Note: the PDK is modified. The flow below ran on IHP SG13G2 with a modified .lib file, in which the cells' delays, pin capacitances and power were randomly rescaled. The results are therefore not those of the original IHP SG13G2. The other PDK files (.lef, .gds, wire RC) are unchanged.

File: src/rtl/pit_multi_channel.sv
// Multi-channel programmable interval timer: CHANNELS independent prescaled
// down-counters programmed through a byte-wide register write port.
module pit_multi_channel #(
    parameter int CHANNELS   = 4,
    parameter int COUNT_W    = 16,
    parameter int PRESCALE_W = 8,
    localparam int SEL_W     = (CHANNELS > 1) ? $clog2(CHANNELS) : 1
) (
    input  logic                clk,
    input  logic                reset,
    input  logic                wr_en,
    input  logic [SEL_W+1:0]    wr_addr,
    input  logic [7:0]          wr_data,
    input  logic [CHANNELS-1:0] irq_ack,
    input  logic [SEL_W-1:0]    mon_sel,
    output logic [CHANNELS-1:0] irq,
    output logic                irq_any,
    output logic [CHANNELS-1:0] active,
    output logic [COUNT_W-1:0]  mon_count
);
    localparam logic [1:0] REG_CTRL      = 2'd0;
    localparam logic [1:0] REG_RELOAD_LO = 2'd1;
    localparam logic [1:0] REG_RELOAD_HI = 2'd2;

    logic [COUNT_W-1:0] w_count [CHANNELS];
    logic [SEL_W-1:0]   w_wr_ch;
    logic [1:0]         w_wr_reg;

    assign w_wr_ch  = wr_addr[SEL_W+1:2];
    assign w_wr_reg = wr_addr[1:0];

    for (genvar g = 0; g < CHANNELS; g++) begin : g_ch
        // r_ctrl holds {sticky, prescale_en, periodic, enable}; restart is never stored
        logic [3:0]            r_ctrl;
        logic [COUNT_W-1:0]    r_reload;
        logic [COUNT_W-1:0]    r_count;
        logic [PRESCALE_W-1:0] r_prescale;
        logic [PRESCALE_W-1:0] r_presc_cnt;
        logic                  r_irq;

        logic [3:0]            w_ctrl_nx;
        logic [COUNT_W-1:0]    w_reload_nx;
        logic [COUNT_W-1:0]    w_count_nx;
        logic [PRESCALE_W-1:0] w_prescale_nx;
        logic [PRESCALE_W-1:0] w_presc_nx;
        logic                  w_irq_nx;
        logic                  w_sel;
        logic                  w_tick;
        logic                  w_expire;
        logic [15:0]           w_reload_wide;

        assign w_sel = wr_en && (w_wr_ch == SEL_W'(g));

        // Next state: tick and expiry first, then a register write overrides them.
        always_comb begin
            w_ctrl_nx     = r_ctrl;
            w_reload_nx   = r_reload;
            w_count_nx    = r_count;
            w_prescale_nx = r_prescale;
            w_presc_nx    = r_presc_cnt;
            w_irq_nx      = 1'b0;
            w_tick        = 1'b0;
            w_expire      = 1'b0;
            w_reload_wide = 16'(r_reload);

            if (r_ctrl[0]) begin
                w_tick = !r_ctrl[2] || (r_presc_cnt == r_prescale);
                if (r_ctrl[2]) begin
                    w_presc_nx = w_tick ? {PRESCALE_W{1'b0}} : r_presc_cnt + PRESCALE_W'(1);
                end else begin
                    w_presc_nx = r_presc_cnt;
                end
                if (w_tick) begin
                    if (r_count != {COUNT_W{1'b0}}) begin
                        w_count_nx = r_count - COUNT_W'(1);
                    end else begin
                        // zero is only ever left through expiry, so no underflow
                        w_expire = 1'b1;
                        if (r_ctrl[1]) begin
                            w_count_nx = r_reload;
                        end else begin
                            w_ctrl_nx[0] = 1'b0;
                            w_count_nx   = r_count;
                        end
                    end
                end else begin
                    w_count_nx = r_count;
                end
            end else begin
                w_tick = 1'b0;
            end

            if (w_sel) begin
                case (w_wr_reg)
                    REG_CTRL: begin
                        w_ctrl_nx = wr_data[3:0];
                        w_expire  = 1'b0;
                        if (wr_data[0] || wr_data[4]) begin
                            w_count_nx = r_reload;
                            w_presc_nx = {PRESCALE_W{1'b0}};
                        end else begin
                            w_count_nx = r_count;
                            w_presc_nx = r_presc_cnt;
                        end
                    end
                    REG_RELOAD_LO: begin
                        w_reload_wide[7:0] = wr_data;
                        w_reload_nx        = w_reload_wide[COUNT_W-1:0];
                    end
                    REG_RELOAD_HI: begin
                        w_reload_wide[15:8] = wr_data;
                        w_reload_nx         = w_reload_wide[COUNT_W-1:0];
                    end
                    default: begin
                        w_prescale_nx = wr_data[PRESCALE_W-1:0];
                    end
                endcase
            end else begin
                w_reload_nx = r_reload;
            end

            // a new expiry beats a simultaneous ack
            if (w_expire) begin
                w_irq_nx = 1'b1;
            end else if (r_ctrl[3]) begin
                w_irq_nx = r_irq && !irq_ack[g];
            end else begin
                w_irq_nx = 1'b0;
            end
        end

        // Channel state registers with synchronous reset.
        always_ff @(posedge clk) begin
            if (reset) begin
                r_ctrl      <= 4'd0;
                r_reload    <= {COUNT_W{1'b0}};
                r_count     <= {COUNT_W{1'b0}};
                r_prescale  <= {PRESCALE_W{1'b0}};
                r_presc_cnt <= {PRESCALE_W{1'b0}};
                r_irq       <= 1'b0;
            end else begin
                r_ctrl      <= w_ctrl_nx;
                r_reload    <= w_reload_nx;
                r_count     <= w_count_nx;
                r_prescale  <= w_prescale_nx;
                r_presc_cnt <= w_presc_nx;
                r_irq       <= w_irq_nx;
            end
        end

        assign w_count[g] = r_count;
        assign irq[g]     = r_irq;
        assign active[g]  = r_ctrl[0];
    end

    assign irq_any = |irq;

    // Count monitor; a selection beyond the last channel reads as zero.
    always_comb begin
        mon_count = {COUNT_W{1'b0}};
        for (int i = 0; i < CHANNELS; i++) begin
            mon_count = mon_count | ((mon_sel == SEL_W'(i)) ? w_count[i] : {COUNT_W{1'b0}});
        end
    end
endmodule
File: config.mk
export PLATFORM = ihp-sg13g2
export DESIGN_NAME = pit_multi_channel
export DESIGN_NICKNAME = d
export VERILOG_FILES = /design/src/rtl/pit_multi_channel.sv
export SDC_FILE = /design/constraint.sdc
export NUM_CORES = 1
export LEC_CHECK = 0
export BUFFER_PORTS_ARGS = -buffer_cell sg13g2_buf_4
export CORE_MARGIN = 20
export CORE_UTILIZATION = 60
export CTS_CLUSTER_DIAMETER = 60
export DETAILED_ROUTE_END_ITERATION = 10
export LIB_FILES = /design/modified/sg13g2_stdcell_typ_1p20V_25C.lib
export PLACE_DENSITY = 0.85
export SKIP_CTS_REPAIR_TIMING = 1
export SLEW_MARGIN = 30
export SYNTH_ARGS = -nofsm -noshare
export SYNTH_HDL_FRONTEND = slang
export SYNTH_SLANG_ARGS = --single-unit
File: constraint.sdc
create_clock -name clk -period 4.35 [get_ports clk]
set_input_delay 0.435 -clock clk [delete_from_list [all_inputs] [get_ports clk]]
set_output_delay 0.435 -clock clk [all_outputs]
set_load 0.02 [all_outputs]
File: ihp-sg13g2_excerpts/config.mk
# Excerpt of ihp-sg13g2/config.mk
# The design's config.mk overrides what is set with ?=.
export DONT_USE_CELLS += \
sg13g2_lgcp_1 \
sg13g2_sighold \
sg13g2_slgcp_1 \
sg13g2_dfrbp_2
export MIN_ROUTING_LAYER    ?= Metal2
export MAX_ROUTING_LAYER    ?= Metal5
File: ihp-sg13g2_excerpts/tech.lef
# Excerpt of ihp-sg13g2/lef/sg13g2_tech.lef
LAYER Metal2
  TYPE ROUTING ;
  DIRECTION VERTICAL ;
  PITCH 0.48 ;
  WIDTH 0.20 ;
END Metal2
LAYER Metal3
  TYPE ROUTING ;
  DIRECTION HORIZONTAL ;
  PITCH 0.42 ;
  WIDTH 0.20 ;
END Metal3
LAYER Metal4
  TYPE ROUTING ;
  DIRECTION VERTICAL ;
  PITCH 0.48 ;
  WIDTH 0.20 ;
END Metal4
LAYER Metal5
  TYPE ROUTING ;
  DIRECTION HORIZONTAL ;
  PITCH 0.42 ;
  WIDTH 0.20 ;
END Metal5
# Excerpt of ihp-sg13g2/lef/sg13g2_stdcell.lef
SITE CoreSite
  CLASS CORE ;
  SIZE 0.48 BY 3.78 ;
END CoreSite
File: ihp-sg13g2_excerpts/setRC.tcl
# Excerpt of ihp-sg13g2/setRC.tcl
# kohm/um and pF/um, for estimates until the routed wires are extracted.
set_layer_rc -layer Metal2 -resistance 2.53519E-03 -capacitance 1.69121E-04
set_layer_rc -layer Metal3 -resistance 1.54329E-03 -capacitance 1.82832E-04
set_layer_rc -layer Metal4 -resistance 6.31424E-04 -capacitance 1.66454E-04
set_layer_rc -layer Metal5 -resistance 6.84051E-04 -capacitance 8.57431E-05
set_wire_rc -signal -resistance 2.07259E-03 -capacitance 1.73072E-04
set_wire_rc -clock -resistance 2.48603E-03 -capacitance 1.44812E-04
File: ihp-sg13g2_excerpts/modified/cells.lib
/* modified .lib: these are not the original PDK's values */
/* Excerpt of the modified library that the flow read. Cells: for some kinds of gate, the type with
   the most total area after synthesis of the first run. It also covers part of the worst setup path
   after synthesis of the first run. Some of that path's arcs have their delay table, with only the
   index points near the path's slews and loads. Of an arc's conditions, only those that set its
   delay on the path are kept. The other tables are samples, cut to their first index points. Other
   cells, attributes and tables are omitted. */
/* /design/modified/sg13g2_stdcell_typ_1p20V_25C.lib (modified) */
library (sg13g2_stdcell_typ_1p20V_25C) {
  delay_model : table_lookup;
  capacitive_load_unit (1,pf);
  leakage_power_unit : "1pW";
  time_unit : "1ns";
  voltage_unit : "1V";
  nom_voltage : 1.2;
  power_lut_template (POWER_7x7ds1) {
    variable_1 : input_transition_time;
    variable_2 : total_output_net_capacitance;
  }
  lu_table_template (TIMING_DELAY_7x7ds1) {
    variable_1 : input_net_transition;
    variable_2 : total_output_net_capacitance;
  }
  power_lut_template (passive_POWER_7x1ds1) {
    variable_1 : input_transition_time;
  }
  cell (sg13g2_a21oi_1) {
    area : 9.072;
    cell_leakage_power : 307.943;
    pin (Y) {
      direction : "output";
      function : "!((A1*A2)+B1)";
      max_capacitance : 0.3;
      timing () {
        related_pin : "A1";
        timing_sense : negative_unate;
        timing_type : combinational;
        cell_rise (TIMING_DELAY_7x7ds1) {
          index_1 ("0.0186, 0.0966, 0.174");
          index_2 ("0.001, 0.0234, 0.039");
          values ( \
            "0.050663, 0.192999, 0.290235", \
            "0.0784596, 0.228055, 0.325749", \
            "0.0936755, 0.257528, 0.356465" \
          );
        }
      }
      internal_power () {
        related_pin : "B1";
        rise_power (POWER_7x7ds1) {
          index_1 ("0.0186, 0.0966");
          index_2 ("0.001, 0.0234");
          values ( \
            "0.00169768, 0.0020364", \
            "0.00165268, 0.00184801" \
          );
        }
      }
    }
    pin (A1) {
      direction : "input";
      capacitance : 0.00280295;
    }
    pin (A2) {
      direction : "input";
      capacitance : 0.00283603;
    }
    pin (B1) {
      direction : "input";
      capacitance : 0.00267681;
    }
  }
  cell (sg13g2_and2_1) {
    area : 9.072;
    cell_leakage_power : 291.733;
    pin (X) {
      direction : "output";
      function : "(A*B)";
      max_capacitance : 0.3;
      timing () {
        related_pin : "A";
        timing_sense : positive_unate;
        timing_type : combinational;
        cell_rise (TIMING_DELAY_7x7ds1) {
          index_1 ("0.0186, 0.0966, 0.174");
          index_2 ("0.001, 0.0234");
          values ( \
            "0.0669605, 0.136433", \
            "0.0994721, 0.169927", \
            "0.120807, 0.192097" \
          );
        }
      }
    }
    pin (A) {
      direction : "input";
      capacitance : 0.0032799;
    }
    pin (B) {
      direction : "input";
      capacitance : 0.00327159;
    }
  }
  cell (sg13g2_buf_1) {
    area : 7.2576;
    cell_leakage_power : 259.245;
    pin (X) {
      direction : "output";
      function : "A";
      max_capacitance : 0.3;
      timing () {
        related_pin : "A";
        timing_sense : positive_unate;
        timing_type : combinational;
        cell_rise (TIMING_DELAY_7x7ds1) {
          index_1 ("0.0186, 0.0966, 0.174, 0.3294, 0.6408");
          index_2 ("0.0234, 0.039, 0.0648, 0.108, 0.18");
          values ( \
            "0.166054, 0.228803, 0.332379, 0.505395, 0.793754", \
            "0.214888, 0.27774, 0.381154, 0.554435, 0.842653", \
            "0.245922, 0.308654, 0.412242, 0.585291, 0.873946", \
            "0.291894, 0.354508, 0.457628, 0.630474, 0.91885", \
            "0.358572, 0.420648, 0.523637, 0.695841, 0.984033" \
          );
        }
      }
    }
    pin (A) {
      direction : "input";
      capacitance : 0.00233129;
    }
  }
  cell (sg13g2_dfrbpq_1) {
    area : 48.9888;
    cell_leakage_power : 689.197;
    pin (Q) {
      direction : "output";
      function : "IQ";
      max_capacitance : 0.3;
      timing () {
        related_pin : "CLK";
        timing_sense : non_unate;
        timing_type : rising_edge;
        cell_rise (TIMING_DELAY_7x7ds1) {
          index_1 ("0.0186, 0.0966");
          index_2 ("0.001, 0.0234");
          values ( \
            "0.167254, 0.237065", \
            "0.207455, 0.277881" \
          );
        }
      }
    }
    pin (CLK) {
      direction : "input";
      capacitance : 0.00362828;
      internal_power () {
        rise_power (passive_POWER_7x1ds1) {
          index_1 ("0.0186, 0.0966, 0.174");
          values ( \
            "0.00817463, 0.00788877, 0.00790831" \
          );
        }
      }
    }
    pin (D) {
      direction : "input";
      capacitance : 0.0018597;
    }
    pin (RESET_B) {
      direction : "input";
      capacitance : 0.00666352;
    }
    ff (IQ,IQN) {
      clear : "RESET_B'";
      clocked_on : "CLK";
      next_state : "D";
    }
  }
  cell (sg13g2_inv_1) {
    area : 5.4432;
    cell_leakage_power : 140.497;
    pin (Y) {
      direction : "output";
      function : "!(A)";
      max_capacitance : 0.3;
      timing () {
        related_pin : "A";
        timing_sense : negative_unate;
        timing_type : combinational;
        cell_rise (TIMING_DELAY_7x7ds1) {
          index_1 ("0.0186, 0.0966, 0.174");
          index_2 ("0.001, 0.0234, 0.039");
          values ( \
            "0.0248833, 0.102725, 0.155046", \
            "0.0481984, 0.154129, 0.208534", \
            "0.0598458, 0.194846, 0.255597" \
          );
        }
      }
    }
    pin (A) {
      direction : "input";
      capacitance : 0.00378503;
    }
  }
  cell (sg13g2_mux4_1) {
    area : 38.1024;
    cell_leakage_power : 1004.35;
    pin (X) {
      direction : "output";
      function : "(A0*(!S0*!S1))+(A1*(S0*!S1))+(A2*(!S0*S1))+(A3*(S0*S1))";
      max_capacitance : 0.3;
      timing () {
        related_pin : "S0";
        timing_sense : negative_unate;
        timing_type : combinational;
        when : "(A2 * !A3 * S1)";
        cell_fall (TIMING_DELAY_7x7ds1) {
          index_1 ("0.174, 0.3294, 0.6408, 1.263");
          index_2 ("0.001, 0.0234");
          values ( \
            "0.251894, 0.330188", \
            "0.287943, 0.366051", \
            "0.341798, 0.420166", \
            "0.419998, 0.498887" \
          );
        }
      }
    }
    pin (A0) {
      direction : "input";
      capacitance : 0.0026711;
    }
    pin (A1) {
      direction : "input";
      capacitance : 0.00264935;
    }
    pin (A2) {
      direction : "input";
      capacitance : 0.00266981;
    }
    pin (A3) {
      direction : "input";
      capacitance : 0.0027291;
    }
    pin (S0) {
      direction : "input";
      capacitance : 0.00791883;
    }
    pin (S1) {
      direction : "input";
      capacitance : 0.00481733;
    }
  }
  cell (sg13g2_nand2_1) {
    area : 7.2576;
    cell_leakage_power : 122.681;
    pin (Y) {
      direction : "output";
      function : "!(A*B)";
      max_capacitance : 0.3;
      timing () {
        related_pin : "A";
        timing_sense : negative_unate;
        timing_type : combinational;
        cell_rise (TIMING_DELAY_7x7ds1) {
          index_1 ("0.0186, 0.0966");
          index_2 ("0.001, 0.0234");
          values ( \
            "0.0295334, 0.112918", \
            "0.0568173, 0.168367" \
          );
        }
      }
      internal_power () {
        related_pin : "B";
        rise_power (POWER_7x7ds1) {
          index_1 ("0.0186, 0.0966");
          index_2 ("0.001, 0.0234, 0.039");
          values ( \
            "0.00147698, 0.00158869, 0.00157", \
            "0.00136147, 0.00148561, 0.00148955" \
          );
        }
      }
    }
    pin (A) {
      direction : "input";
      capacitance : 0.00271277;
    }
    pin (B) {
      direction : "input";
      capacitance : 0.00279943;
    }
  }
  cell (sg13g2_nor2_1) {
    area : 7.2576;
    cell_leakage_power : 127.702;
    pin (Y) {
      direction : "output";
      function : "!(A+B)";
      max_capacitance : 0.3;
      timing () {
        related_pin : "A";
        timing_sense : negative_unate;
        timing_type : combinational;
        cell_rise (TIMING_DELAY_7x7ds1) {
          index_1 ("0.0186, 0.0966");
          index_2 ("0.001, 0.0234, 0.039");
          values ( \
            "0.0369142, 0.152167, 0.231172", \
            "0.0577373, 0.179555, 0.258826" \
          );
        }
      }
    }
    pin (A) {
      direction : "input";
      capacitance : 0.00294946;
    }
    pin (B) {
      direction : "input";
      capacitance : 0.00283149;
    }
  }
  cell (sg13g2_o21ai_1) {
    area : 9.072;
    cell_leakage_power : 159.566;
    pin (Y) {
      direction : "output";
      function : "!((A1+A2)*B1)";
      max_capacitance : 0.3;
      timing () {
        related_pin : "A1";
        timing_sense : negative_unate;
        timing_type : combinational;
        cell_rise (TIMING_DELAY_7x7ds1) {
          index_1 ("0.0186, 0.0966");
          index_2 ("0.001, 0.0234, 0.039");
          values ( \
            "0.104941, 0.351094, 0.519645", \
            "0.149697, 0.40197, 0.570965" \
          );
        }
      }
    }
    pin (A1) {
      direction : "input";
      capacitance : 0.0032704;
    }
    pin (A2) {
      direction : "input";
      capacitance : 0.00324038;
    }
    pin (B1) {
      direction : "input";
      capacitance : 0.00311334;
    }
  }
  cell (sg13g2_or4_1) {
    area : 14.5152;
    cell_leakage_power : 160.101;
    pin (X) {
      direction : "output";
      function : "(A+B+C+D)";
      max_capacitance : 0.3;
      timing () {
        related_pin : "A";
        timing_sense : positive_unate;
        timing_type : combinational;
        cell_rise (TIMING_DELAY_7x7ds1) {
          index_1 ("0.0186, 0.0966");
          index_2 ("0.001, 0.0234, 0.039");
          values ( \
            "0.110106, 0.223621, 0.295643", \
            "0.180327, 0.293592, 0.365638" \
          );
        }
      }
    }
    pin (A) {
      direction : "input";
      capacitance : 0.00302778;
    }
    pin (B) {
      direction : "input";
      capacitance : 0.00292167;
    }
    pin (C) {
      direction : "input";
      capacitance : 0.00288334;
    }
    pin (D) {
      direction : "input";
      capacitance : 0.00278728;
    }
  }
  cell (sg13g2_tiehi) {
    area : 7.2576;
    cell_leakage_power : 114.39;
    pin (L_HI) {
      direction : "output";
      function : "1";
    }
  }
  cell (sg13g2_xnor2_1) {
    area : 14.5152;
    cell_leakage_power : 414.854;
    pin (Y) {
      direction : "output";
      function : "!(A^B)";
      max_capacitance : 0.3;
      timing () {
        related_pin : "A";
        timing_sense : non_unate;
        timing_type : combinational;
        cell_rise (TIMING_DELAY_7x7ds1) {
          index_1 ("0.0186, 0.0966");
          index_2 ("0.001, 0.0234");
          values ( \
            "0.0799623, 0.27403", \
            "0.120449, 0.321317" \
          );
        }
      }
    }
    pin (A) {
      direction : "input";
      capacitance : 0.00747698;
    }
    pin (B) {
      direction : "input";
      capacitance : 0.00676745;
    }
  }
}
(results with the modified .lib)
# Word level (Yosys, flattened, before mapping)
# Index checks and enable logic that the tools add are counted.
# Widths: inputs -> output; s select.
[totals] reg_bits=212 latch_bits=0 mem_bits_rw=0 rom_bits=0 input_bits=21 output_inout_bits=25 word_cells=214 mem_count=0
[op_classes] n_addsub=8 multipliers=0 n_div=0 magnitude_cmp=0 eq_ne=16 shift=0 mux=106 bitwise=6 n_reduce_logical=46
[ops] cell="$mux 16" n=32
[ops] cell="$mux 8" n=21
[ops] cell="$reduce_bool 16->1" n=4
[ops] cell="$sub 16x1->16 const B" n=4
[ops] cell="$mux 1" n=52
[ops] cell="$or 16x16->16" n=3
[ops] cell="$add 8x1->8 const B" n=4
[ops] cell="$eq 8x8->1" n=4
[ops] cell="$pmux 16 s2" n=1
[ops] cell="$reduce_and 3->1" n=8
[ops] cell="$reduce_and 2->1" n=8
[ops] cell="$ne 3x3->1 const B" n=4
[ops] cell="$eq 2x2->1 const B" n=5
[ops] cell="$logic_and 1x1->1" n=8
[ops] cell="$logic_not 1->1" n=8
[ops] cell="$eq 2x1->1 const B" n=3
[ops] cell="$logic_not 2->1" n=3
[ops] cell="$logic_or 1x1->1" n=5
[ops] cell="$reduce_or 4->1" n=1
[ops] cell="$not 1->1" n=3
[ops] cell="$reduce_or 3->1" n=1

# Depth between registers and ports, before layout
# Gate-level depths: netlist of the first run.
[depth] word_depth=7 depth_mapped=10 depth_no_buf=6

# Worst setup path after synthesis of the first run
# Ideal clock, no wire load.
[synth_path] path_kind="input port to output port" from="input port mon_sel[1]" to="output port mon_count[10]" arrival_time_ns=1.686 t_required_ns=3.915 setup_slack_ns=2.229 path_stages=3 n_path_buf=2 path_cell_list="buf_1 > buf_1 > mux4_1"
[synth_between] elab_chain_len=5 elab_cells_between_ends=11 classes_between="eq/ne: 3; mux: 4; bitwise: 3; reduce/logical: 1"
[synth_lines] element="start: declaration" line_no="15" text="input logic [SEL_W-1:0] mon_sel,"
[synth_lines] element="$eq 2x1->1 / $logic_not 2->1 (equally long branches)" line_no="162" text="mon_count = mon_count | ((mon_sel == SEL_W'(i)) ? w_count[i] : {COUNT_W{1'b0}});"
[synth_lines] element="$mux 16" line_no="162"
[synth_lines] element="$or 16x16->16 (2 in a row)" line_no="162"
[synth_lines] element="$or 16x16->16 (*)" line_no="162"
[synth_lines] element="end: declaration" line_no="19" text="output logic [COUNT_W-1:0] mon_count"
# Every way passes the cells marked *; elsewhere a longest branch is shown, timed or not.

# Worst setup path after layout of the first run
[layout_path] from="register g_ch[3].r_presc_cnt[1]" to="register g_ch[3].r_count[11]"
[layout_between] elab_chain_len=6
[layout_lines] element="start: declaration" line_no="38" text="logic [PRESCALE_W-1:0] r_presc_cnt;"
[layout_lines] element="start signal: assignment" line_no="139" text="r_presc_cnt <= {PRESCALE_W{1'b0}};"
[layout_lines] element="start signal: assignment" line_no="146" text="r_presc_cnt <= w_presc_nx;"
[layout_lines] element="$eq 8x8->1 (*)" line_no="67" text="w_tick = !r_ctrl[2] || (r_presc_cnt == r_prescale);"
[layout_lines] element="$logic_or 1x1->1 (*)" line_no="67"
[layout_lines] element="$mux 16 (*)" line_no="73" text="if (w_tick) begin"
[layout_lines] element="$mux 16 (*)" line_no="66" text="if (r_ctrl[0]) begin"
[layout_lines] element="$mux 16" line_no="94" text="case (w_wr_reg)"
[layout_lines] element="$mux 16 (*)" line_no="93" text="if (w_sel) begin"
[layout_lines] element="end signal: assignment" line_no="137" text="r_count <= {COUNT_W{1'b0}};"
[layout_lines] element="end signal: assignment" line_no="144" text="r_count <= w_count_nx;"
[layout_lines] element="end: declaration" line_no="36" text="logic [COUNT_W-1:0] r_count;"
# Marks and branches as above.
# A chain may end at the register's enable or synchronous reset.

# Cells and area after synthesis of the first run, for the excerpt's cell types
[synth_cells_by_type] cell="dfrbpq_1" n=212 total_area_um2=10385.6
[synth_cells_by_type] cell="nand2_1" n=316 total_area_um2=2293.4
[synth_cells_by_type] cell="a21oi_1" n=217 total_area_um2=1968.6
[synth_cells_by_type] cell="o21ai_1" n=121 total_area_um2=1097.7
[synth_cells_by_type] cell="buf_1" n=135 total_area_um2=979.8
[synth_cells_by_type] cell="nor2_1" n=101 total_area_um2=733.0
[synth_cells_by_type] cell="mux4_1" n=16 total_area_um2=609.6
[synth_cells_by_type] cell="and2_1" n=41 total_area_um2=372.0
[synth_cells_by_type] cell="xnor2_1" n=25 total_area_um2=362.9
[synth_cells_by_type] cell="inv_1" n=49 total_area_um2=266.7
[synth_cells_by_type] cell="or4_1" n=11 total_area_um2=159.7
[synth_cells_by_type] cell="tiehi" n=1 total_area_um2=7.3
[synth_cells_by_type] cell="other types (21)" n=457 total_area_um2=5256.6
[synth_cells_by_type] cell="all cells" n=1702 total_area_um2=24492.9

# Slew, load and delay along the worst setup path after synthesis of the first run
# Ideal clock, no wire load.
[synth_path_start] path_kind="input port to output port" input_arrival_ns=0.4350
[synth_path_arcs] cell="buf_1" pins="A to X" edge_in_out="rise to rise" input_transition_ns=0.0000 load_cap_pF=0.0590 arc_delay_ns=0.2974 out_arrival_ns=0.7324
[synth_path_arcs] cell="buf_1" pins="A to X" edge_in_out="rise to rise" input_transition_ns=0.3561 load_cap_pF=0.0898 arc_delay_ns=0.5633 out_arrival_ns=1.2957
[synth_path_arcs] cell="mux4_1" pins="S0 to X" edge_in_out="rise to fall" input_transition_ns=0.5364 load_cap_pF=0.0200 arc_delay_ns=0.3901 out_arrival_ns=1.6859
[synth_capture] arrival_time_ns=1.6859 t_required_ns=3.9150 setup_slack_ns=2.2291

(results with the modified .lib)
==> results.md, run 1 <==
- The run finished with clean final reports.
- Counting cells, the worst reg-to-reg path comes to 6.
- The internal power is 3090 uW.
- Traced cell by cell, the critical path runs through xnor2_1, nand4_1, o21ai_1, nand4_1, o21ai_1, a21oi_1.
- At the worst endpoint, the required time is 4.67 ns.
- The layout-stage area growth over the synthesis result is 14.3%.
- The total congestion overflow after global routing is 0.
- The floorplan step defined a die boundary enclosing 0.0586 sq mm.
- The final hold violation count is 0.
- STA classifies the critical path endpoint as a flip-flop.
- The pin count of the biggest net entering global routing is 9.
- After the first detailed-routing iteration, the DRC count stood at 1431.
- The critical register-to-register path startpoint is g_ch[3].r_presc_cnt[1].
- The starting utilization of the core area is 61.8%.
- After floorplanning, the core was sized to cover 0.0396 sq mm.
- In this run the power spent charging and discharging nets is 945 uW.
- The antenna diode instance count is 0.
- Setup repair after global routing left no endpoint under its margin.
- The global-route usage over all layers is 13.0%.
- The proportion of layout cells with a drive suffix above 1 is 5.09%.
- For the final database, setup skew stands at 0.0138 ns.
- The area used by sequential logic in the layout is 0.0104 sq mm.
- The sequential share of power is 49.2%.
- The post-detailed-routing wire length is 58700 um.
- The total routed wire length on the Metal2 layer is 28000 um.
- The launch instance of the worst min-delay path is wr_data[5].
- The pre-antenna-repair detailed-routing pass consisted of 5 iterations.
- The dominant combinational cell family by area after synthesis is simple AND/OR/NAND/NOR gates.
- The initial antenna violation count is 0.
- In the final design database the tool counted 1970 nets.
- During placement, the flow inserted port buffers numbering 45.
- Combinational logic is responsible for 6.4% of the overall power.
- The total I/O pin count is 46.
- The delay of the slowest cell on the worst path is 0.76 ns.
- The slack of the worst reg-to-reg path is 1.39 ns.
- For this run, the share of the core covered by cells in the final layout is 70.7%.
- The max-slew violation count was 0.
- The later pin in the worst-skew pair is clocked with a latency of 0.46 ns.
- The buffer levels on the longest clock path is 3.
- The synthesized instance count is 1702.
- The maximum fanout along the worst path is 8.
- The detailed placement HPWL is 44400 um.
- The critical path is of the reg -> reg type.
- The clock input transition at the sequential cells of the worst setup and hold paths is 0.04 ns.
- The sequential element share of the synthesized area is 42.4%.
- The number of rows created at floorplan is 52.
- The die is 242 um tall.
- For this design the static power due to leakage is 1.70 uW.
- The worst min-delay path category is in -> reg.
- The startpoint class of the critical path is a flip-flop.
- The clock network fraction of total power is 44.4%.
- The area fraction in and, or, nand and nor cells after synthesis is 26.5%.
- The detailed-routed wire length on Metal4 is 6190 um.
- Summed over all failing endpoints, the final setup total negative slack is 0 ns.
- Of the post-synthesis cell area, the part taken by muxes is 4.19%.
- The max-fanout violation count came to 0.
- The count of different cell masters after synthesis is 33.
- The via density per instance is 6.99.
- Summing the areas of all compound-gate instances in the mapped netlist gives 18.0% of the synthesized area.
- The number of synthesized register bits is 212.
- The worst-case IR drop observed on VDD is 8.22 mV.
- The worst path in the final design needs a cycle of 2.96 ns, including I/O delays and setup.
- The end point of the most critical hold path is g_ch[0].r_prescale[5].
- The slowest stage cell on the critical path is o21ai_1.
- The mean instance size in the synthesized netlist is 14.4 sq um.
- The number of H-tree levels is 3.
- The average detailed-routed wire length per instance is 29.9 um.
- The first global-routing pass estimated 89400 um of wire.
- The cell area that synthesis handed to floorplanning was 0.0245 sq mm.
- The synthesized netlist devotes 1.96% of its cell area to XOR and XNOR gates.
- The die span in x is 242 um.
- In this run the remaining antenna-violating nets after routing total 0.
- TritonCTS built the clock tree.
- The total number of clock tree sinks is 212.
- Fill cells in the final layout number 1855.
- Across the run, the number of max-cap violations was 0.
- Derived from the worst setup path, the maximum achievable clock frequency is 338 MHz.
- The via count of the first global-routing pass came to 12600.
- The vias after detailed routing is 13700.
- The final period utilization is 68.1%.
- The total of endpoints with negative setup slack in the final report is 0.
- The area of combinational cells with multiple inputs is 0.0124 sq mm.
- The reg-to-reg endpoint is g_ch[3].r_count[11].
- The power per unit of standard cell area is 144 mW/mm^2.
- For this run, the number of Yosys warnings is 1.
- The root buffer cell is buf_8.
- The transition time at the pin with the least slew margin is 0.716 ns.
- The tapcell count is 0.
- The share of total power consumed by net switching is 23.4%.
- After detailed routing, the number of remaining DRC violations is 0.
- The Metal3 wirelength from detailed routing is 24300 um.
- The remaining max-slew budget at the tightest pin is 71.4%.
- Clock tree synthesis inserted a total of 40 buffers.
- STA puts the critical path data arrival time at 3.28 ns.
- At the end of routability-driven placement, the weighted congestion stood at 0.522.
- The number of cells on the worst hold path is 3.
-- area by class of cell --
| class | instances | area share, % |
|---|---|---|
| multi-input cells | 1271 | 44.3 |
| clock inverters | 10 | 0.233 |
| inverters | 49 | 0.952 |
| flip-flops and latches | 212 | 37.1 |
| tie cells | 212 | 5.49 |
| repair buffers | 163 | 5.39 |
| clock buffers | 46 | 6.52 |
-- synthesized netlist by cell type --
| library cell | number | area share [%] |
|---|---|---|
| or4_1 | 11 | 0.65 |
| nor2b_1 | 15 | 0.56 |
| nand2b_1 | 42 | 1.6 |
| buf_2 | 23 | 0.85 |
| or2_1 | 15 | 0.56 |
| buf_8 | 8 | 0.77 |
| nand3b_1 | 10 | 0.52 |
| dfrbpq_1 | 212 | 42 |
| nor4_2 | 2 | 0.18 |
| nand3_1 | 38 | 1.4 |
| mux4_1 | 16 | 2.5 |
| nand4_1 | 35 | 1.6 |
| inv_1 | 49 | 1.1 |
| xor2_1 | 8 | 0.47 |
| nor4_1 | 20 | 0.89 |
| tiehi | 1 | 0.030 |
| o21ai_1 | 121 | 4.5 |
| nor3_1 | 68 | 2.5 |
| nor3_2 | 3 | 0.20 |
| and2_1 | 41 | 1.5 |
| buf_4 | 3 | 0.18 |
| or3_1 | 10 | 0.52 |
| and4_1 | 14 | 0.83 |
| nand2_1 | 316 | 9.4 |
| xnor2_1 | 25 | 1.5 |
| a22oi_1 | 41 | 1.8 |
| and3_1 | 14 | 0.73 |
| nor2_1 | 101 | 3.0 |
| a221oi_1 | 39 | 2.3 |
| buf_1 | 135 | 4.0 |
| a21o_1 | 26 | 1.3 |
| mux2_1 | 23 | 1.7 |
| a21oi_1 | 217 | 8.0 |
-- worst max-delay path: cells and delay by family, from the launching register on --
kind	cells	cell delay, ns
DFF	1	0.28
AOI/OAI and AO/OA	3	1.24
and+or+nand+nor	2	1.08
xor gates and xnor gates	1	0.22
-- state kept, by name, summed over array words and instances, names as in the netlist --
register          cells
g_ch.r_count         64
g_ch.r_reload        64
g_ch.r_presc_cnt     32
g_ch.r_prescale      32
g_ch.r_ctrl          16
g_ch.r_irq            4
-- how the worst max path moves through the flow --
stage,cells past startpoint,slack (ns),end,from
after global routing,6,1.20,g_ch[3].r_count[11],g_ch[3].r_presc_cnt[1]
after floorplan,3,2.23,mon_count[10],mon_sel[1]
after CTS,6,1.54,g_ch[3].r_count[11],g_ch[3].r_presc_cnt[1]
final,6,1.39,g_ch[3].r_count[11],g_ch[3].r_presc_cnt[1]
after detailed placement,6,1.54,g_ch[3].r_count[11],g_ch[3].r_presc_cnt[1]
after global placement,6,1.56,g_ch[3].r_count[11],g_ch[3].r_presc_cnt[1]
-- layer usage --
| metal | up-vias | global-route usage, % | share of wire [%] |
|---|---|---|---|
| Metal1 | 6411 | - | - |
| Metal2 | 6310 | 33.5 | 48 |
| Metal3 | 948 | 19.1 | 41 |
| Metal4 | 46 | 1.35 | 11 |
| Metal5 | - | 0 | 0.35 |
-- through the flow --
step | total power (uW) | hold slack [ns] | setup WS, ns | cell area (sq um) | std cells
6_report | 4040 | 0.230 | 1.39 | 28000 | 1963
4_1_cts | 4020 | 0.203 | 1.54 | 28000 | 1963
2_1_floorplan | 2170 | 0.297 | 2.23 | 26000 | 1913
3_5_place_dp | 2250 | 0.321 | 1.54 | 26100 | 1907
5_1_grt | 4130 | 0.198 | 1.20 | 28000 | 1963
3_3_place_gp | 2250 | 0.315 | 1.56 | 26100 | 1907
-- power by group through the flow --
stage / Sequential (uW) / Clock (uW) / Combinational (uW)
3_5_place_dp: 2010 / 0 / 245
4_1_cts: 1980 / 1790 / 248
5_1_grt: 1990 / 1860 / 283
2_1_floorplan: 2000 / 0 / 175
6_report: 1990 / 1790 / 259
3_3_place_gp: 2010 / 0 / 241
-- cells in the final DEF, fill, tap and decap left out, types with 42 or more instances in the layout --
cell type	instances
nand2_1	316
a21oi_1	217
dfrbpq_1	212
tiehi	212
o21ai_1	121
buf_1	118
nor2_1	101
nor3_1	68
inv_1	55
buf_4	45
nand2b_1	42
-- cells by family after synthesis --
kind of cell	Yosys count
DFF	212
other	1
xor gates and xnor gates	33
buffers and inverters	218
muxes	39
AOI/OAI and AO/OA	444
and+or+nand+nor	755
(Power assumes the default switching activity.)
==> run 2, diff against run 1 <==
clock period = 2.88 ns   (was 4.35 ns; I/O delays follow)
(results with the modified .lib)
==> results.md, run 2 (same netlist as run 1, synthesis figures left out) <==
- The shortest clock period the worst path allows after layout is 2.65 ns (-0.310 ns).
- The buffer levels on the longest clock path is 3 (unchanged).
- For this design, the slowest cell found on the critical path is o21ai_1.
- The critical path endpoint category is a flip-flop.
- Traced cell by cell, the critical path runs through xnor2_1, nand4_1, o21ai_1, nand4_1, o21ai_1, a21oi_1.
- The worst setup path is launched from a flip-flop.
- On the critical path the largest part of the delay comes from compound AO/OA/AOI/OAI gates.
- The maximum clock frequency is 377 MHz (+12%).
- The height of the chip was 242 um (unchanged).
- The largest registers in the layout are g_ch.r_count x64, g_ch.r_reload x64.
- The initial antenna violation count was 0 (unchanged).
- The total congestion overflow after global routing was 0 (unchanged).
- The final clock skew is 0.0126 ns (-0.00124 ns).
- The pin count of the biggest net entering global routing is 9 (unchanged).
- The worst ir drop on vdd was 4.67 mV (-43%).
- The transition time at the pin with the least slew margin is 0.558 ns (-0.157 ns).
- The run finished with clean final reports.
- The number of nets in the finished design was 1979 (+0.46%).
- The placed cell area was 0.0262 sq mm (+0.45%).
- The data arrival time of the worst path is 2.98 ns (-0.30 ns).
- The core utilization of the finished layout is 70.6% (about the same).
- The layout-stage area growth over the synthesis result came to 14.3% (about the same).
- The final hold violation count is 0 (unchanged).
- The max-slew violation count is 0 (unchanged).
- The maximum fanout along the worst path is 6 (-2).
- The post-detailed-routing wire length came to 57200 um (-2.5%).
- The number of H-tree levels was 3 (unchanged).
- The detailed-router iteration count before antenna repair was 5 (unchanged).
- The proportion of layout cells with a drive suffix above 1 is 5.64% (+0.55 points).
- The kind of critical path is reg -> reg.
- The Metal3 wirelength from detailed routing came to 23700 um (-2.4%).
- The root buffer cell is buf_8.
- The library cells used most frequently in the layout, excluding fill and tap cells, are nand2_1 (316), a21oi_1 (217), dfrbpq_1 (212), tiehi (212), o21ai_1 (121).
- The average detailed-routed wire length per instance is 29.1 um (-2.8%).
- The overall power after layout is 5960 uW (+47%).
- The leakage power is 1.70 uW (+0.28%).
- The core footprint is 0.0396 sq mm (unchanged).
- The global-route usage over all layers is 12.8% (-0.24 points).
- The routability congestion estimate came to 0.522 (unchanged).
- The via density per instance is 6.81 (-2.5%).
- The clock insertion delay at the later pin of the skew report is 0.47 ns (about the same).
- The tightest min-delay check is of the in -> reg type.
- TritonCTS built the clock tree.
- The number of antenna-violating nets in the routed design is 0 (unchanged).
- The die span in x was 242 um (unchanged).
- The total routed wire length on the Metal2 layer came to 27600 um (-1.3%).
- The remaining max-slew budget at the tightest pin was 77.7% (+6.3 points).
- Setup repair after global routing left no endpoint under its margin.
- The minimum hold slack is 0.0659 ns (-0.164 ns).
- The area of the die was 0.0586 sq mm (unchanged).
- The vias after detailed routing was 13400 (-2.3%).
- The critical path buffer and inverter count is 0 (unchanged).
- The number of buffers created by CTS was 38 (-5.0%).
- The tapcell count was 0 (unchanged).
- The required time at the endpoint of the critical path is 3.21 ns (-1.46 ns).
- The number of max-cap violations is 0 (unchanged).
- The violation count after the first detailed-route iteration is 1148 (-20%).
- The max-fanout violation count was 0 (unchanged).
- The via count of the first global-routing pass was 12800 (+1.9%).
- The number of rows created at floorplan is 52 (unchanged).
- The delay of the slowest cell on the worst path is 0.64 ns (-0.12 ns).
- The detailed-routed wire length on Metal4 is 5590 um (-9.7%).
- The detailed placement HPWL is 44600 um (+0.48%).
- The cell area after layout came to 0.0280 sq mm (about the same).
- The power per unit of standard cell area is 213 mW/mm^2 (+48%).
- The clock input transition at the sequential cells of the worst setup and hold paths is 0.04 ns (about the same).
- The total number of clock tree sinks came to 212 (unchanged).
- The final period utilization is 92.1% (+24 points).
- The starting utilization of the core area is 61.8% (unchanged).
- The final sum of negative setup slack came to 0 ns (unchanged).
- The total I/O pin count is 46 (unchanged).
- The number of buffers added on ports is 45 (unchanged).
- Leaving out fill and tap cells, the most frequent cell in the layout is nand2_1.
- The antenna diode instance count came to 0 (unchanged).
- The DRC violation count after routing is 0 (unchanged).
- The wire length of the first global-routing pass is 88700 um (-0.72%).
- The total of endpoints with negative setup slack in the final report is 0 (unchanged).
-- run 2: final cells by class --
| cell class | count | area (sq um) |
|---|---|---|
| Fill cell | 1848 | 11600 |
| Inverter | 49 | 267 |
| Sequential cell | 212 | 10400 |
| Clock inverter | 7 | 50.8 |
| Clock buffer | 43 | 1710 |
| Timing Repair Buffer | 174 | 1630 |
| Tie cell | 212 | 1540 |
| Multi-Input combinational cell | 1271 | 12400 |
-- run 2: through the flow --
stage	setup WS [ns]	std cells
final	0.227	1968
after global placement	0.469	1918
after global routing	0.0125	1968
after floorplan	1.04	1913
after detailed placement	0.357	1918
after CTS	0.341	1968
-- run 2: layer usage --
layer / up-vias / GRT usage (%) / share of wire [%]
Metal1: 6427 / - / -
Metal2: 6152 / 31.8 / 48
Metal3: 792 / 19.2 / 41
Metal4: 29 / 1.71 / 9.8
Metal5: - / 0 / 0.49
-- run 2: worst paths after layout --
check                         start               endpoint  slack, ns  depth (start not counted)
min reg2reg       g_ch[2].r_ctrl[3]          g_ch[2].r_irq       0.33                          2
max reg2reg  g_ch[3].r_presc_cnt[2]    g_ch[3].r_count[11]       0.23                          6
min                      wr_data[3]  g_ch[3].r_prescale[3]       0.07                          3
max          g_ch[3].r_presc_cnt[2]    g_ch[3].r_count[11]       0.23                          6
-- run 2: worst register-to-register path: stages, from the launching register on --
cell and delay, ns:
dfrbpq_1 0.26, xnor2_1 0.24, nand4_1 0.39, o21ai_1 0.64, nand4_1 0.60, o21ai_1 0.31
a21oi_1 0.08
-- run 2: power by group --
part | switching, uW | internal, uW | total, uW
registers | 28.0 | 2970 | 3000
clock network | 1070 | 1500 | 2570
logic | 288 | 103 | 392
==> run 3, diff against run 2 <==
clock period = 2.7 ns   (was 2.88 ns; I/O delays follow)
(results with the modified .lib)
==> results.md, run 3 (same netlist as run 1, synthesis figures left out) <==
- The height of the chip is 242 um (unchanged).
- The slack of the critical path came to 0.296 ns (+0.0687 ns).
- The number of rows created at floorplan is 52 (unchanged).
- The total of endpoints with negative setup slack in the final report is 0 (unchanged).
- The max-slew violation count is 0 (unchanged).
- The Metal3 wirelength from detailed routing is 24000 um (+1.1%).
- The global-route usage over all layers is 12.8% (about the same).
- In the final layout, the registers with the most flip-flops are g_ch.r_count x64, g_ch.r_reload x64.
- The number of buffers created by CTS is 40 (+5.3%).
- The via count of the first global-routing pass is 12600 (-1.4%).
- The max-fanout violation count is 0 (unchanged).
- The core footprint is 0.0396 sq mm (unchanged).
- The root buffer cell is buf_8.
- The critical path is of the reg -> reg type.
- The final clock skew is 0.0137 ns (+0.00116 ns).
- The detailed-router iteration count before antenna repair is 5 (unchanged).
- The remaining max-slew budget at the tightest pin came to 78.5% (+0.81 points).
- The overall power after layout is 6410 uW (+7.6%).
- The routability congestion estimate is 0.490 (-6.1%).
- The final hold violation count was 0 (unchanged).
- The placed cell area came to 0.0263 sq mm (+0.12%).
- The clock insertion delay at the later pin of the skew report was 0.47 ns (about the same).
- The required time at the endpoint of the critical path is 3.01 ns (-0.20 ns).
- The most common library cell in the layout ignoring fill and taps is nand2_1.
- The buffer levels on the longest clock path was 3 (unchanged).
- The detailed-routed wire length on Metal4 came to 6440 um (+15%).
- The cell area after layout is 0.0281 sq mm (+0.32%).
- The total I/O pin count is 46 (unchanged).
- The number of filler cells placed in the layout is 1885 (+2.0%).
- The total congestion overflow after global routing came to 0 (unchanged).
- The data arrival time of the worst path was 2.72 ns (-0.26 ns).
- The flow ran to the end, and the final reports show no timing, DRC or antenna violations.
- The detailed placement HPWL is 44200 um (-0.88%).
- The transition time at the pin with the least slew margin is 0.538 ns (-0.0202 ns).
- The total routed wire length on the Metal2 layer is 27000 um (-2.4%).
- The number of buffers added on ports is 45 (unchanged).
- The via density per instance came to 6.76 (-0.67%).
- The maximum fanout along the worst path is 8 (+2).
- The worst min-delay path category is in -> reg.
- The wire length of the first global-routing pass is 88100 um (-0.66%).
- The post-detailed-routing wire length came to 57600 um (+0.59%).
- The clock input transition at the sequential cells of the worst setup and hold paths is 0.04 ns (about the same).
- The area growth from synthesis to layout is 14.7%.
- In the layout the commonest cells are nand2_1 (316), a21oi_1 (217), dfrbpq_1 (212), tiehi (212), o21ai_1 (121).
- The final period utilization is 89.0% (-3.1 points).
- The leakage power is 1.68 uW (-1.2%).
- The worst ir drop on vdd was 7.62 mV (+63%).
- The pin count of the biggest net entering global routing came to 9 (unchanged).
- Setup repair after global routing left no endpoint under its margin.
- The final sum of negative setup slack is 0 ns (unchanged).
- The number of antenna-violating nets in the routed design is 0 (unchanged).
- The maximum clock frequency came to 416 MHz (+10%).
- The die span in x came to 242 um (unchanged).
- The proportion of layout cells with a drive suffix above 1 came to 5.56% (-0.076 points).
- The starting utilization of the core area is 61.8% (unchanged).
- The initial antenna violation count is 0 (unchanged).
- The number of max-cap violations is 0 (unchanged).
- The antenna diode instance count came to 0 (unchanged).
- The shortest clock period the worst path allows after layout is 2.40 ns (-0.249 ns).
- The setup slack after placement is 0.363 ns (+0.00661 ns).
- The tapcell count came to 0 (unchanged).
- The startpoint class of the critical path is a flip-flop.
- The vias after detailed routing is 13400 (-0.22%).
- TritonCTS built the clock tree.
- The total number of clock tree sinks is 212 (unchanged).
- The violation count after the first detailed-route iteration is 1259 (+9.7%).
- The core utilization of the finished layout came to 70.9% (+0.23 points).
- The critical path endpoint category is a flip-flop.
- The average detailed-routed wire length per instance is 29.1 um (+0.13%).
- The number of H-tree levels came to 3 (unchanged).
- The power per unit of standard cell area is 228 mW/mm^2 (+7.3%).
- The area of the die is 0.0586 sq mm (unchanged).
- The number of nets in the finished design is 1982 (+0.15%).
- The DRC violation count after routing came to 0 (unchanged).
-- run 3: final timing paths --
| path | to | cells after the start | slack (ns) | start |
|---|---|---|---|---|
| hold reg to reg | g_ch[2].r_irq | 2 | 0.32 | g_ch[2].r_ctrl[3] |
| setup / recovery | g_ch[1].r_count[4] | 8 | 0.30 | g_ch[1].r_presc_cnt[0] |
| setup reg to reg | g_ch[1].r_count[4] | 8 | 0.30 | g_ch[1].r_presc_cnt[0] |
| hold / removal | g_ch[3].r_ctrl[0] | 2 | 0.04 | reset |
-- run 3: layout make-up --
class / instances / area [sq um] / share of cell area, %
multi-input combinational: 1271 / 12400 / 44.2
tie: 212 / 1540 / 5.48
sequential: 212 / 10400 / 37.0
timing repair buffer: 175 / 1660 / 5.91
clock buffer: 44 / 1730 / 6.18
clock inverter: 14 / 85.3 / 0.304
inverter: 49 / 267 / 0.950
-- run 3: through the flow --
| step | cells | hold WS [ns] |
|---|---|---|
| 5_1_grt | 1977 | 0.00887 |
| 3_3_place_gp | 1919 | 0.310 |
| 4_1_cts | 1977 | 0.0140 |
| 6_report | 1977 | 0.0439 |
| 2_1_floorplan | 1913 | 0.297 |
| 3_5_place_dp | 1919 | 0.313 |
-- run 3: layer usage --
metal,vias up,global-route usage (%),share of wire [%]
Metal4,32,1.68,11
Metal3,912,18.8,42
Metal1,6435,-,-
Metal5,-,0,0.30
Metal2,5992,32.4,47
-- run 3: critical path, stage by stage, from the launching register on --
cell	delay [ns]
dfrbpq_1	0.29
xnor2_1	0.20
nand4_1	0.26
o21ai_1	0.56
buf_2	0.36
buf_2	0.21
and4_1	0.19
nand2b_1	0.10
a221oi_1	0.08
-- run 3: where the power goes --
group          switching (uW)  internal [uW]
Clock                    1170           1630
Combinational             306            112
Sequential               30.5           3170
